[src/rtl/serial_add_ctrl.sv]
// serial_add_ctrl
// Bit-serial adder controller. It accepts two WIDTH-bit operands plus a
// carry-in, then walks them LSB first through an external 1-bit full adder.
// It takes one bit per clock and collects the sum bits and the final carry.
// The result is held in DONE until the consumer takes it.
module serial_add_ctrl #(
    parameter int WIDTH = 4
) (
    input  logic             clk_i,
    input  logic             rst_ni,
    input  logic             clear_i,
    // operand request
    input  logic             in_valid_i,
    output logic             in_ready_o,
    input  logic [WIDTH-1:0] a_i,
    input  logic [WIDTH-1:0] b_i,
    input  logic             cin_i,
    // external full adder
    output logic             fa_en_o,
    output logic             fa_a_o,
    output logic             fa_b_o,
    output logic             fa_c_o,
    input  logic             fa_s_i,
    input  logic             fa_c_i,
    // result
    output logic             out_valid_o,
    input  logic             out_ready_i,
    output logic [WIDTH-1:0] sum_o,
    output logic             cout_o,
    output logic             busy_o
);

    // The bit index only has to reach WIDTH-1. Keep it at least one bit wide.
    localparam int IDX_W = (WIDTH > 1) ? $clog2(WIDTH) : 1;
    localparam logic [IDX_W-1:0] LAST_IDX = IDX_W'(WIDTH - 1);

    typedef enum logic [1:0] {
        IDLE = 2'd0,
        RUN  = 2'd1,
        DONE = 2'd2
    } state_e;

    state_e             state_q, state_d;
    logic [WIDTH-1:0]   a_q, a_d;
    logic [WIDTH-1:0]   b_q, b_d;
    logic [WIDTH-1:0]   sum_q, sum_d;
    logic               carry_q, carry_d;
    logic [IDX_W-1:0]   idx_q, idx_d;

    logic               accept;
    logic               in_run;

    // Handshake decode. Clear beats a new request in the same cycle.
    always_comb begin
        in_run     = (state_q == RUN);
        in_ready_o = (state_q == IDLE);
        accept     = in_ready_o && in_valid_i && !clear_i;
    end

    // Next-state logic and datapath updates. Every target starts from a hold default.
    always_comb begin
        state_d = state_q;
        a_d     = a_q;
        b_d     = b_q;
        sum_d   = sum_q;
        carry_d = carry_q;
        idx_d   = idx_q;

        if (clear_i) begin
            // Abort the operation. Keep sum/carry as they are, so the last
            // visible result is not disturbed by the abort itself.
            state_d = IDLE;
        end else begin
            case (state_q)
                IDLE: begin
                    if (accept) begin
                        a_d     = a_i;
                        b_d     = b_i;
                        carry_d = cin_i;
                        idx_d   = '0;
                        state_d = RUN;
                    end
                end
                RUN: begin
                    // One bit per edge. The adder result comes back combinationally.
                    sum_d[idx_q] = fa_s_i;
                    carry_d      = fa_c_i;
                    if (idx_q == LAST_IDX) begin
                        idx_d   = '0;
                        state_d = DONE;
                    end else begin
                        idx_d   = idx_q + 1'b1;
                    end
                end
                DONE: begin
                    // Leave on the handshake edge. No new accept is taken
                    // until the next cycle, when IDLE raises in_ready_o.
                    if (out_ready_i) begin
                        state_d = IDLE;
                    end
                end
                default: begin
                    state_d = IDLE;
                end
            endcase
        end
    end

    // State and datapath registers. Asynchronous reset clears everything.
    always_ff @(posedge clk_i or negedge rst_ni) begin
        if (!rst_ni) begin
            state_q <= IDLE;
            a_q     <= '0;
            b_q     <= '0;
            sum_q   <= '0;
            carry_q <= 1'b0;
            idx_q   <= '0;
        end else begin
            state_q <= state_d;
            a_q     <= a_d;
            b_q     <= b_d;
            sum_q   <= sum_d;
            carry_q <= carry_d;
            idx_q   <= idx_d;
        end
    end

    // Adder drive comes from registered state only. It is forced to zero outside RUN.
    always_comb begin
        fa_en_o = in_run;
        fa_a_o  = in_run & a_q[idx_q];
        fa_b_o  = in_run & b_q[idx_q];
        fa_c_o  = in_run & carry_q;
    end

    // Result and status outputs. sum/cout keep the last result after it is consumed.
    always_comb begin
        out_valid_o = (state_q == DONE);
        busy_o      = (state_q != IDLE);
        sum_o       = sum_q;
        cout_o      = carry_q;
    end

endmodule

[config.mk]
export PLATFORM = asap7
export DESIGN_NAME = serial_add_ctrl
export DESIGN_NICKNAME = d
export VERILOG_FILES = /design/src/rtl/serial_add_ctrl.sv
export SDC_FILE = /design/constraint.sdc
export NUM_CORES = 1
export LEC_CHECK = 0
export BUFFER_PORTS_ARGS = -buffer_cell BUFx2_ASAP7_75t_R
export CORE_ASPECT_RATIO = 0.75
export CORE_MARGIN = 3
export CORE_UTILIZATION = 47
export CORNER = TC
export DETAILED_ROUTE_END_ITERATION = 16
export PLACE_DENSITY_LB_ADDON = 0.2
export SYNTH_ARGS = -nofsm -noshare
export SYNTH_HDL_FRONTEND = slang
export SYNTH_SLANG_ARGS = --single-unit
[constraint.sdc]
# times in ps, capacitances in fF
create_clock -name clk_i -period 230 [get_ports clk_i]
set_clock_uncertainty 10 [all_clocks]
set_input_delay 23 -clock clk_i [delete_from_list [all_inputs] [get_ports clk_i]]
set_output_delay 23 -clock clk_i [all_outputs]
set_load 1 [all_outputs]
# --- Word level (Yosys, flattened, before mapping) ---
# Cells that the tools add are included.
totals:
  word_cells: 48
  ff_bits: 17
  out_inout_bits: 12
  in_bits: 16
classes:
  eq_ne: 7
  magnitude_cmp: 2
  addsub: 1
  mux: 17
  n_reduce_logical: 11
  n_bitwise: 4
ops:
  columns: ["op", "count"]
  rows:
  - ["two-way mux 2 bit", 6]
  - ["inequality test 3 x 2 -> 1 bit, second input constant", 3]
  - ["AND reduction 3 bit", 3]
  - ["case mux 2 bit (3 select lines)", 1]
  - ["binary-select mux 1 bit (select 2 bit)", 2]
  - ["bitwise mux 4 bit", 1]
  - ["== test 2 bit, second input constant", 2]
  - ["two-way mux 1 bit", 4]
  - ["case mux 2 bit (2 select lines)", 1]
  - ["nonzero test 2 bit", 2]
  - ["AND 1 bit", 3]
  - ["logical AND 1 bit", 3]
  - ["< comparator 2 x 3 -> 1 bit, second input constant", 1]
  - ["adder 2 x 1 -> 2 bit, second input constant", 1]
  - ["demux 1 bit (select 2 bit)", 1]
  - ["== test 2 x 1 -> 1 bit, second input constant", 1]
  - [">= comparator 2 x 1 -> 1 bit, second input constant", 1]
  - ["zero test 2 bit", 1]
  - ["inequality test 2 x 1 -> 1 bit, second input constant", 1]
  - ["case mux 1 bit (2 select lines)", 1]
  - ["AND reduction 2 bit", 1]
  - ["zero test 1 bit", 1]
  - ["inverter 1 bit", 1]

# --- Depth between registers and ports, before layout ---
# Gate-level depths: netlist of run 1.
logic_depth:
  ltp_word: 6
  ltp_mapped: 6
  depth_no_buf: 4

# --- Worst setup path after synthesis of run 1 ---
# OpenSTA, ideal clock, no wires.
synth_timing:
  path_type: "flip-flop to flip-flop"
  start: "reg state_q[0]"
  end: "reg carry_q, in the netlist cout_o"
  setup_slack_ps: 4.7
  n_path_buf: 0
  required_time_ps: 196.5
  path_stages_with_launch: 5
  t_arrival_ps: 191.7
  cell_sequence: "DFFASRHQNx1 INVx1 OA211x2 OA211x2 AOI21x1"
synth_between:
  elab_chain_cells: 5
  word_cells_on_any_way: 8
synth_lines:
  columns: ["element", "line", "text"]
  rows:
  - ["from (decl)", "43", "state_e state_q, state_d;"]
  - ["from (signal assigned)", "119", "state_q <= state_d;"]
  - ["zero test 2 bit", "56, 74", null]
  - ["logical AND 1 bit (2 in a row)", "57", "accept = in_ready_o && in_valid_i && !clear_i;"]
  - ["inequality test 2 x 1 -> 1 bit (no source line)", null, null]
  - ["AND reduction 3 bit (no source line)", null, null]
  - ["to (signal assigned)", "123", "carry_q <= carry_d;"]
  - ["to (decl)", "47", "logic carry_q, carry_d;"]
# Parallel ways exist; a longest one is shown, timed or not.
# A chain may end at the register's enable or synchronous reset.

# --- Final worst setup path of run 1 ---
layout_timing:
  start: "reg idx_q[0]"
  end: "out fa_a_o"
layout_between:
  elab_chain_cells: 3
layout_lines:
  columns: ["element", "line", "text"]
  rows:
  - ["from (decl)", "48", "logic [IDX_W-1:0] idx_q, idx_d;"]
  - ["from (signal assigned)", "124", "idx_q <= idx_d;"]
  - ["binary-select mux 1 bit (select 2 bit)", "131", "fa_a_o = in_run & a_q[idx_q];"]
  - ["two-way mux 1 bit (implied by the code)", "131", null]
  - ["AND 1 bit", "131", null]
  - ["to (decl)", "20", "output logic fa_a_o,"]
# Every way passes these cells. The select of a mux whose other input is x is not followed.

==> flow_summary.json, run 1 <==
{
  "timing.fmax_mhz": 3890,
  "topRoutingLayerUsed": "M5",
  "synthDistinctLibCells": 22,
  "yosys.area.top_type": "DFFASRHQNx1",
  "dr_wl_m4_um": 47,
  "status": "finished, violations left",
  "fin_crit_sh_pct": 112,
  "ant_nets": 0,
  "route.detailed.drc": 0,
  "synthesis.area_um2": 13.3,
  "drive_gt1_share_pct": 53.2,
  "cp.required_ps": 197,
  "row_count": 16,
  "rsz0062_at_grt": "yes",
  "place.gp.congestion": 0.481,
  "synthTopCellsByArea": "DFFASRHQNx1 49%, INVx1 5.9%, NAND2x1 5.3%",
  "antenna_cells": 0,
  "clockRootBuffer": "BUFx2",
  "die_y_um": 10.6,
  "die_area_um2": 129,
  "syn_to_final_growth_pct": 52.4,
  "cp_max_fo": 9,
  "wl_per_cell_um": 1.65,
  "min_period_ps": 257,
  "htree_levels": 1,
  "leakagePower_nw": 16.4,
  "dr.pass1.iters": 2,
  "worstSkewPairLatency_ps": 44,
  "m2Wirelength_um": 103,
  "hpwlAfterDp_um": 250,
  "yosysWarnings": 1,
  "drv_slew": 0,
  "portBuffers": 27,
  "ys_seq_elements": 17,
  "grt_pass1_wl_um": 502,
  "slew_headroom_pct": 76.5,
  "start_kind": "flip-flop",
  "cts_tree": "built",
  "clockBufferDepth": 2,
  "num_vias": 1091,
  "cts_made_buffers": 3,
  "core-area_um2": 26.4,
  "overflow": 0,
  "hold_class": "in2async",
  "grt_pass1_vias": 1022,
  "gr-usage-all-layers_pct": 3.09,
  "drt_wl_total_um": 335,
  "avgSynthCellArea_um2": 0.140,
  "setup_ws_ps": -27.1,
  "setup_viol": 14,
  "yosysSeqAreaShare_pct": 48.6,
  "powerDensity_nw_per_um2": 14700,
  "clk_pin_slew_ps": 28,
  "hold-worst-slack_ps": 1.47,
  "die_w_um": 12.1,
  "max_cap_violations": 0,
  "yosysTopAreaCellShare_pct": 48.6,
  "tightest_slew_ps": 75.1,
  "drtIter0Drc": 12,
  "clock_sinks": 17,
  "start_util_pct": 50.3,
  "hold_viol_final": 0,
  "wl_m3_um": 150,
  "pin_count": 28,
  "cp.arrival_ps": 224,
  "end_kind": "output port",
  "via_per_inst": 5.37,
  "postSynthCellCount": 95,
  "peakVddDrop_mv": 3.17,
  "nets": 188,
  "worst-setup-path-type": "reg2out",
  "power_w": 0.000298,
  "violations": "setup timing",
  "grt_max_degree": 18
}
-- stage by stage --
step	util [%]	instance area, um2	setup WS (ps)	setup TNS (ps)	instances
floorplan	-	14.0	4.73	0	111
global placement	65.0	17.1	9.96	0	175
detailed placement	65.0	17.1	7.83	0	175
CTS	73.3	19.3	-27.4	-60.7	199
global route	76.6	20.2	-34.8	-195	203
finish	76.6	20.2	-27.1	-98.8	203
-- layout make-up --
class	count	area (um2)
Multi-Input combinational cell	55	5.76
Tap cell	32	0.933
Inverter	18	0.846
Sequential cell	17	6.44
Tie cell	17	0.744
Fill cell	137	6.17
Clock buffer	4	0.292
Timing Repair Buffer	60	5.18
-- report_power, final --
group,internal (W),leakage (nW),switching [W]
sequential,0.000106,2.95,0.0000195
clock,0.0000177,0.273,0.0000256
combinational,0.0000760,13.1,0.0000532
total,0.000200,16.4,0.0000983
-- flip-flops by register name, summed over array words and instances, names as in the netlist --
| register | count |
|---|---|
| a_q | 4 |
| sum_o | 4 |
| b_q | 4 |
| idx_q | 2 |
| cout_o | 1 |
| state_q | 2 |
-- timing repair --
action                                  in CTS  in global routing
cloned                                       0                  1
setup buffers                                7                  1
pin swaps                                    1                  2
hold endpoints to repair                    28                  2
hold buffers                                13                  2
endpoints found under the setup margin       5                  8
resized for setup                           11                 11
-- per-layer routing --
| layer | vias to the layer above | track usage (%) |
|---|---|---|
| M3 | 63 | 5.35 |
| M2 | 565 | 5.65 |
| M6 | 0 | 0 |
| M7 | - | 0 |
| M4 | 23 | 2.44 |
| M5 | 0 | 1.94 |
| M1 | 440 | - |
-- synthesized netlist by cell type, drive strengths merged --
master	n
OR5	1
AND3	2
NAND2	8
AOI21	1
OA211	6
OR3	4
NOR2	8
OAI21	5
OR4	2
TIEHI	1
BUF	4
DFFASRHQN	17
INV	18
AND2	5
AO21	8
OA21	5
-- worst paths after layout --
| path | from | to | cells past startpoint | slack (ps) |
|---|---|---|---|---|
| min reg2reg | cout_o | cout_o | 1 | 49 |
| min in group clk_i | a_i[3] | a_q[3] | 3 | 2 |
| max reg2reg | state_q[1] | b_q[2] | 7 | -8 |
| max | idx_q[0] | fa_a_o | 5 | -27 |
| max in group asynchronous | rst_ni | b_q[2] | 3 | 184 |
| min | rst_ni | a_q[0] | 3 | 1 |
-- critical path, cell delays in order, from the launching register on --
cell and delay [ps]:
DFFASRHQNx1 67, BUFx6f 27, NAND2x1 9, OA211x2 35, OA21x2 24, BUFx3 18
-- cells by family (layout without fill, tap and decap cells) --
kind of cell	count (synthesis)	in the layout	synth area share, %
flip-flops	17	17	48.6
AO/OA/AOI/OAI	25	25	19.9
buffers and inverters	22	82	10.2
AND/OR/NAND/NOR	30	30	20.9
other	1	17	0.330
-- placed cells by master, fill, tap and decap left out, drive strengths merged --
cell type / instances
AND2: 5
BUF: 64
AND3: 2
OR4: 2
AO21: 8
OA211: 6
TIEHI: 17
OA21: 5
NAND2: 8
OR3: 4
INV: 18
OR5: 1
DFFASRHQN: 17
AOI21: 1
NOR2: 8
OAI21: 5
Power figures use the tool's default switching activity.
==> inputs of run 2 (changes only) <==
ABC_AREA = 1   (was unset)
CORE_UTILIZATION = 49   (was 47)
==> run 2 against run 1 <==
Against the previous run: the run still ends with setup timing unresolved; die area increased by 11%; register-to-register slack improved by 9 ps; count of clock-buffer cells in the layout unchanged; highest routed layer unchanged.
==> flow_summary.json, run 2 <==
{
  "nets": 220,
  "route.detailed.drc": 0,
  "peakVddDrop_mv": 4.05,
  "pin_count": 28,
  "yosys.area.top_type": "DFFASRHQNx1",
  "core-area_um2": 32.8,
  "timing.fmax_mhz": 3860,
  "yosysSeqAreaShare_pct": 37.6,
  "slew_headroom_pct": 64.8,
  "clk_pin_slew_ps": 29,
  "hold-worst-slack_ps": 0.228,
  "synth_compound_area_share_pct": 16.2,
  "synth_comb_area_leader": "simple AND/OR/NAND/NOR gates",
  "syn_to_final_growth_pct": 40.3,
  "hold_viol_final": 0,
  "cts_made_buffers": 3,
  "via_per_inst": 5.30,
  "setup_ws_ps": -29.0,
  "antenna_cells": 0,
  "end_kind": "output port",
  "fin_crit_sh_pct": 113,
  "gr-usage-all-layers_pct": 3.22,
  "violations": "setup timing",
  "synth-async-reset-ratio_pct": 100,
  "synthTopCellsByArea": "DFFASRHQNx1 38%, NAND3x1 13%, OAI21x1 12%",
  "status": "finished, violations left",
  "drtIter0Drc": 19,
  "cp.required_ps": 197,
  "hold_class": "in2reg",
  "drive_gt1_share_pct": 36.9,
  "critPathLaunch": "idx_q[0]",
  "cp.arrival_ps": 226,
  "hpwlAfterDp_um": 302,
  "row_count": 18,
  "num_vias": 1266,
  "drv_slew": 0,
  "setup_viol": 5,
  "cts_tree": "built",
  "mostFrequentLayoutCells": "38 x BUFx2, 23 x INVx1, 19 x NOR2x1",
  "dr.pass1.iters": 2,
  "synth_common_cells": "24 x INVx1, 19 x NOR2x1, 18 x NAND2x1, 18 x OAI21x1, 17 x DFFASRHQNx1",
  "synthDistinctLibCells": 17,
  "min_period_ps": 259,
  "yosysMostFrequentCell": "INVx1",
  "grt_max_degree": 18,
  "powerDensity_nw_per_um2": 16900,
  "clockBufferDepth": 2,
  "grt_use_m4_pct": 1.53,
  "yosysWarnings": 1,
  "reg2reg_slack_ps": 1,
  "timing.rr.start": "state_q[0]",
  "worstRegToRegCells": 7,
  "timing.rr.end": "a_q[2]",
  "final_cells": 239,
  "avgSynthCellArea_um2": 0.134,
  "die_w_um": 12.8,
  "crit_end": "fa_a_o",
  "clockRootBuffer": "BUFx2",
  "synth_ff_type": "DFFASRHQNx1",
  "overflow": 0,
  "hold_depth": 3,
  "power_w": 0.000406,
  "ys_seq_elements": 17,
  "start_util_pct": 52.2,
  "max_cap_violations": 0,
  "portBuffers": 27,
  "postSynthCellCount": 128,
  "synthSimpleGateAreaFrac_pct": 35.9,
  "synth_fa_ha_area_share_pct": 0,
  "leakagePower_nw": 17.1,
  "clock_sinks": 17,
  "worst-setup-path-type": "reg2out",
  "tightest_slew_ps": 113,
  "wl_per_cell_um": 1.56,
  "grt_pass1_vias": 1261,
  "die_y_um": 11.1,
  "worstSkewPairLatency_ps": 44,
  "ant_nets": 0,
  "synthXorXnorAreaFrac_pct": 0,
  "place.gp.congestion": 0.488,
  "grt_pass1_wl_um": 584,
  "rsz0062_at_grt": "yes",
  "use_m3_pct": 6.28,
  "cp_max_fo": 5,
  "drt_wl_total_um": 372,
  "start_kind": "flip-flop",
  "yosysTopAreaCellShare_pct": 37.6,
  "top_usage_layer": "M3",
  "synthesis.area_um2": 17.1,
  "dp_cells": 209,
  "htree_levels": 1,
  "final_common_cell": "BUFx2",
  "die_area_um2": 143,
  "use_m2_pct": 6.18
}
[run 2: cell count changes in the layout (fill, tap and decap cells not counted), sizes merged, moves of 5 or more]
cell   change
NAND3     +14
OAI21     +13
NOR2      +12
NAND2     +11
INV        +9
AO21       -7
OA211      -6
OA21       -5
[run 2: worst max-delay path, stage by stage, from the launching register on]
cell	delay (ps)
DFFASRHQNx1	78
INVx3	19
BUFx6f	23
NOR2x1	12
OAI21x1	17
AOI21x1	13
BUFx3	20
[run 2: worst min-delay path by stage]
stage,startpoint,end,slack [ps]
floorplan,rst_ni,a_q[0],-8
global placement,rst_ni,state_q[1],24
detailed placement,rst_ni,sum_o[3],25
CTS,in_valid_i,b_q[2],0.03
global route,in_valid_i,b_q[2],2
finish,in_valid_i,b_q[2],0.2
[run 2: repair_timing]
action,4_1_cts,5_1_grt
setup buffers,9,6
hold endpoints to repair,29,0
hold buffers,11,0
gates cloned,0,0
setup endpoints to repair,5,15
pin swaps,8,8
gates resized for setup,10,7
[run 2: layout make-up]
class                           count  area, um2
Multi-Input combinational cell     79       9.16
Clock buffer                        4      0.292
Timing Repair Buffer               59       5.04
Tie cell                           17      0.744
Fill cell                         176       8.78
Sequential cell                    17       6.44
Inverter                           27       1.30
Tap cell                           36       1.05
[run 2: kinds of logic (layout without fill, tap and decap cells)]
group	count (synthesis)	in the layout
simple gates	55	55
buf+inv	31	90
compound gates	24	24
flops	17	17
other cells	1	17
[run 2: metal layers]
metal,routed length (um),vias to the layer above
M5,30,0
M2,121,669
M3,182,58
M1,-,522
M4,38,17
M7,0,-
M6,0,0
[run 2: where the power goes]
group          internal [W]  switching, W  leakage (nW)   total, W
clock network     0.0000177     0.0000263         0.273  0.0000440
registers          0.000108     0.0000167          2.80   0.000124
logic              0.000106      0.000132          14.0   0.000238
[run 2: metrics by stage]
stage | cell area [um2] | setup slack (ps) | TNS [ps] | utilization [%]
after floorplan | 17.8 | 4.46 | 0 | -
after global placement | 20.9 | 15.3 | 0 | 63.8
after detailed placement | 20.9 | 9.49 | 0 | 63.8
after CTS | 23.2 | -39.2 | -76.5 | 70.8
after global routing | 24.0 | -34.8 | -118 | 73.2
final | 24.0 | -29.0 | -64.8 | 73.2
==> inputs of run 3 (changes only) <==
CORE_UTILIZATION = 32   (was 49)
==> run 3 against run 2 <==
Against the previous run: the flow still finishes with violations (setup timing); die area grew 25%; routed wire length is 0.81% lower; critical path depth is 1 lower; via count down 2.4%; final area up 1.6%; clock power rose by 1%; total power rose by 1.4%; critical path type unchanged.
==> flow_summary.json, run 3 (synthesis results as in run 2) <==
{
  "min_period_ps": 259,
  "powerDensity_nw_per_um2": 16900,
  "end_kind": "output port",
  "drv_slew": 0,
  "core-area_um2": 50.0,
  "worstSkewPairLatency_ps": 44,
  "clockBufferDepth": 2,
  "htree_levels": 1,
  "gr-usage-all-layers_pct": 2.69,
  "num_vias": 1235,
  "cts_made_buffers": 3,
  "tightest_slew_ps": 109,
  "violations": "setup timing",
  "hold_viol_final": 0,
  "n_fill_cell": 293,
  "mostFrequentLayoutCells": "37 x BUFx2, 23 x INVx1, 23 x BUFx3",
  "die_area_um2": 178,
  "die_y_um": 12.3,
  "slew_headroom_pct": 65.9,
  "cts_tree": "built",
  "fin_crit_sh_pct": 112,
  "pin_count": 28,
  "drive_gt1_share_pct": 38.0,
  "drtIter0Drc": 10,
  "overflow": 0,
  "cp.required_ps": 197,
  "dp_cells": 218,
  "row_count": 22,
  "start_kind": "flip-flop",
  "cpMostUsedCell": "NOR2x1",
  "place.gp.congestion": 0.496,
  "final_common_cell": "BUFx2",
  "cp_max_fo": 4,
  "timing.fmax_mhz": 3870,
  "hold_class": "in2async",
  "grt_pass1_vias": 1198,
  "ant_nets": 0,
  "via_per_inst": 4.96,
  "route.detailed.drc": 0,
  "setup_ws_ps": -28.6,
  "drt_wl_total_um": 369,
  "antenna_cells": 0,
  "peakVddDrop_mv": 4.32,
  "crit_slowest_cell": "DFFASRHQNx1",
  "dr.pass1.iters": 3,
  "cp.arrival_ps": 226,
  "cp_cell_sequence": "NAND2x1 > NOR2x1 > NOR2x1 > AOI21x1 > BUFx3",
  "clockRootBuffer": "BUFx2",
  "hpwlAfterDp_um": 304,
  "nets": 222,
  "grt_max_degree": 18,
  "die_w_um": 14.4,
  "wl_per_cell_um": 1.48,
  "fin_setup_tns_ps": -56.5,
  "rsz0062_at_grt": "yes",
  "leakagePower_nw": 17.0,
  "clk_pin_slew_ps": 29,
  "start_util_pct": 34.2,
  "syn_to_final_growth_pct": 42.5,
  "final_cells": 249,
  "grt_pass1_wl_um": 599,
  "max_cap_violations": 0,
  "worst-setup-path-type": "reg2out",
  "portBuffers": 27,
  "hold-worst-slack_ps": 1.93,
  "clock_sinks": 17,
  "setup_viol": 2,
  "cpPeakStageDelay_ps": 81,
  "status": "finished, violations left"
}
## run 3: cell types whose count changed in the layout (fill, tap and decap cells not counted)
| cell | change |
|---|---|
| NAND2x1 | +2 |
| INVx3 | +1 |
| BUFx4f | -1 |
| INVx4 | -1 |
| NOR2x2 | +3 |
| BUFx3 | +5 |
| NAND2x2 | -2 |
| BUFx2 | -1 |
| BUFx6f | -1 |
| NOR2x1 | -3 |
## run 3: where the power goes
| group | switching, W | internal [W] |
|---|---|---|
| sequential | 0.0000198 | 0.000108 |
| combinational | 0.000129 | 0.000110 |
| clock | 0.0000267 | 0.0000177 |
## run 3: metrics by stage
stage          cell area (um2)  utilization (%)  setup slack [ps]  total power (W)
3_5_place_dp              21.2             42.5              10.6         0.000315
5_1_grt                   24.4             48.8             -41.0         0.000431
2_1_floorplan             17.8                -              4.46         0.000265
4_1_cts                   23.6             47.2             -32.5         0.000392
6_report                  24.4             48.8             -28.6         0.000412
3_3_place_gp              21.2             42.5              13.4         0.000314
## run 3: path summary, 6_finish.rpt
| path | from | endpoint | slack (ps) | cells past startpoint |
|---|---|---|---|---|
| max | idx_q[1] | fa_a_o | -29 | 5 |
| min | rst_ni | sum_o[1] | 2 | 3 |
| max reg2reg | idx_q[0] | sum_o[2] | 3 | 8 |
| min reg2reg | sum_o[2] | sum_o[2] | 54 | 3 |
| max in group asynchronous | rst_ni | idx_q[0] | 183 | 3 |
| min in group clk_i | fa_c_i | cout_o | 5 | 5 |
## run 3: cell type report
class / instances / area (um2) / share of cell area, %
multi-input combinational: 79 / 9.21 / 37.8
sequential: 17 / 6.44 / 26.4
timing repair buffer: 61 / 5.15 / 21.1
inverter: 27 / 1.28 / 5.26
tap: 44 / 1.28 / 5.26
tie: 17 / 0.744 / 3.05
clock buffer: 4 / 0.292 / 1.19
## run 3: layer usage
metal  part of all wire [%]  wire length [um]  track usage (%)
M2                       36               131             5.21
M3                       46               169             4.93
M4                       11                42             1.97
M5                      6.8                25             1.11
M6                        0                 0                0
M7                        0                 0                0
## run 3: worst max-delay path, delay by kind of cell, from the launching register on
family,cells,cell delay (ps)
compound gates,1,12
buf+inv,1,20
flops,1,81
simple gates,3,67
## run 3: timing repair
item	4_1_cts	5_1_grt
setup buffers	9	6
endpoints found under the hold margin	30	0
gates resized for setup	10	8
setup endpoints to repair	5	14
pin swaps	6	8
hold buffers	12	0
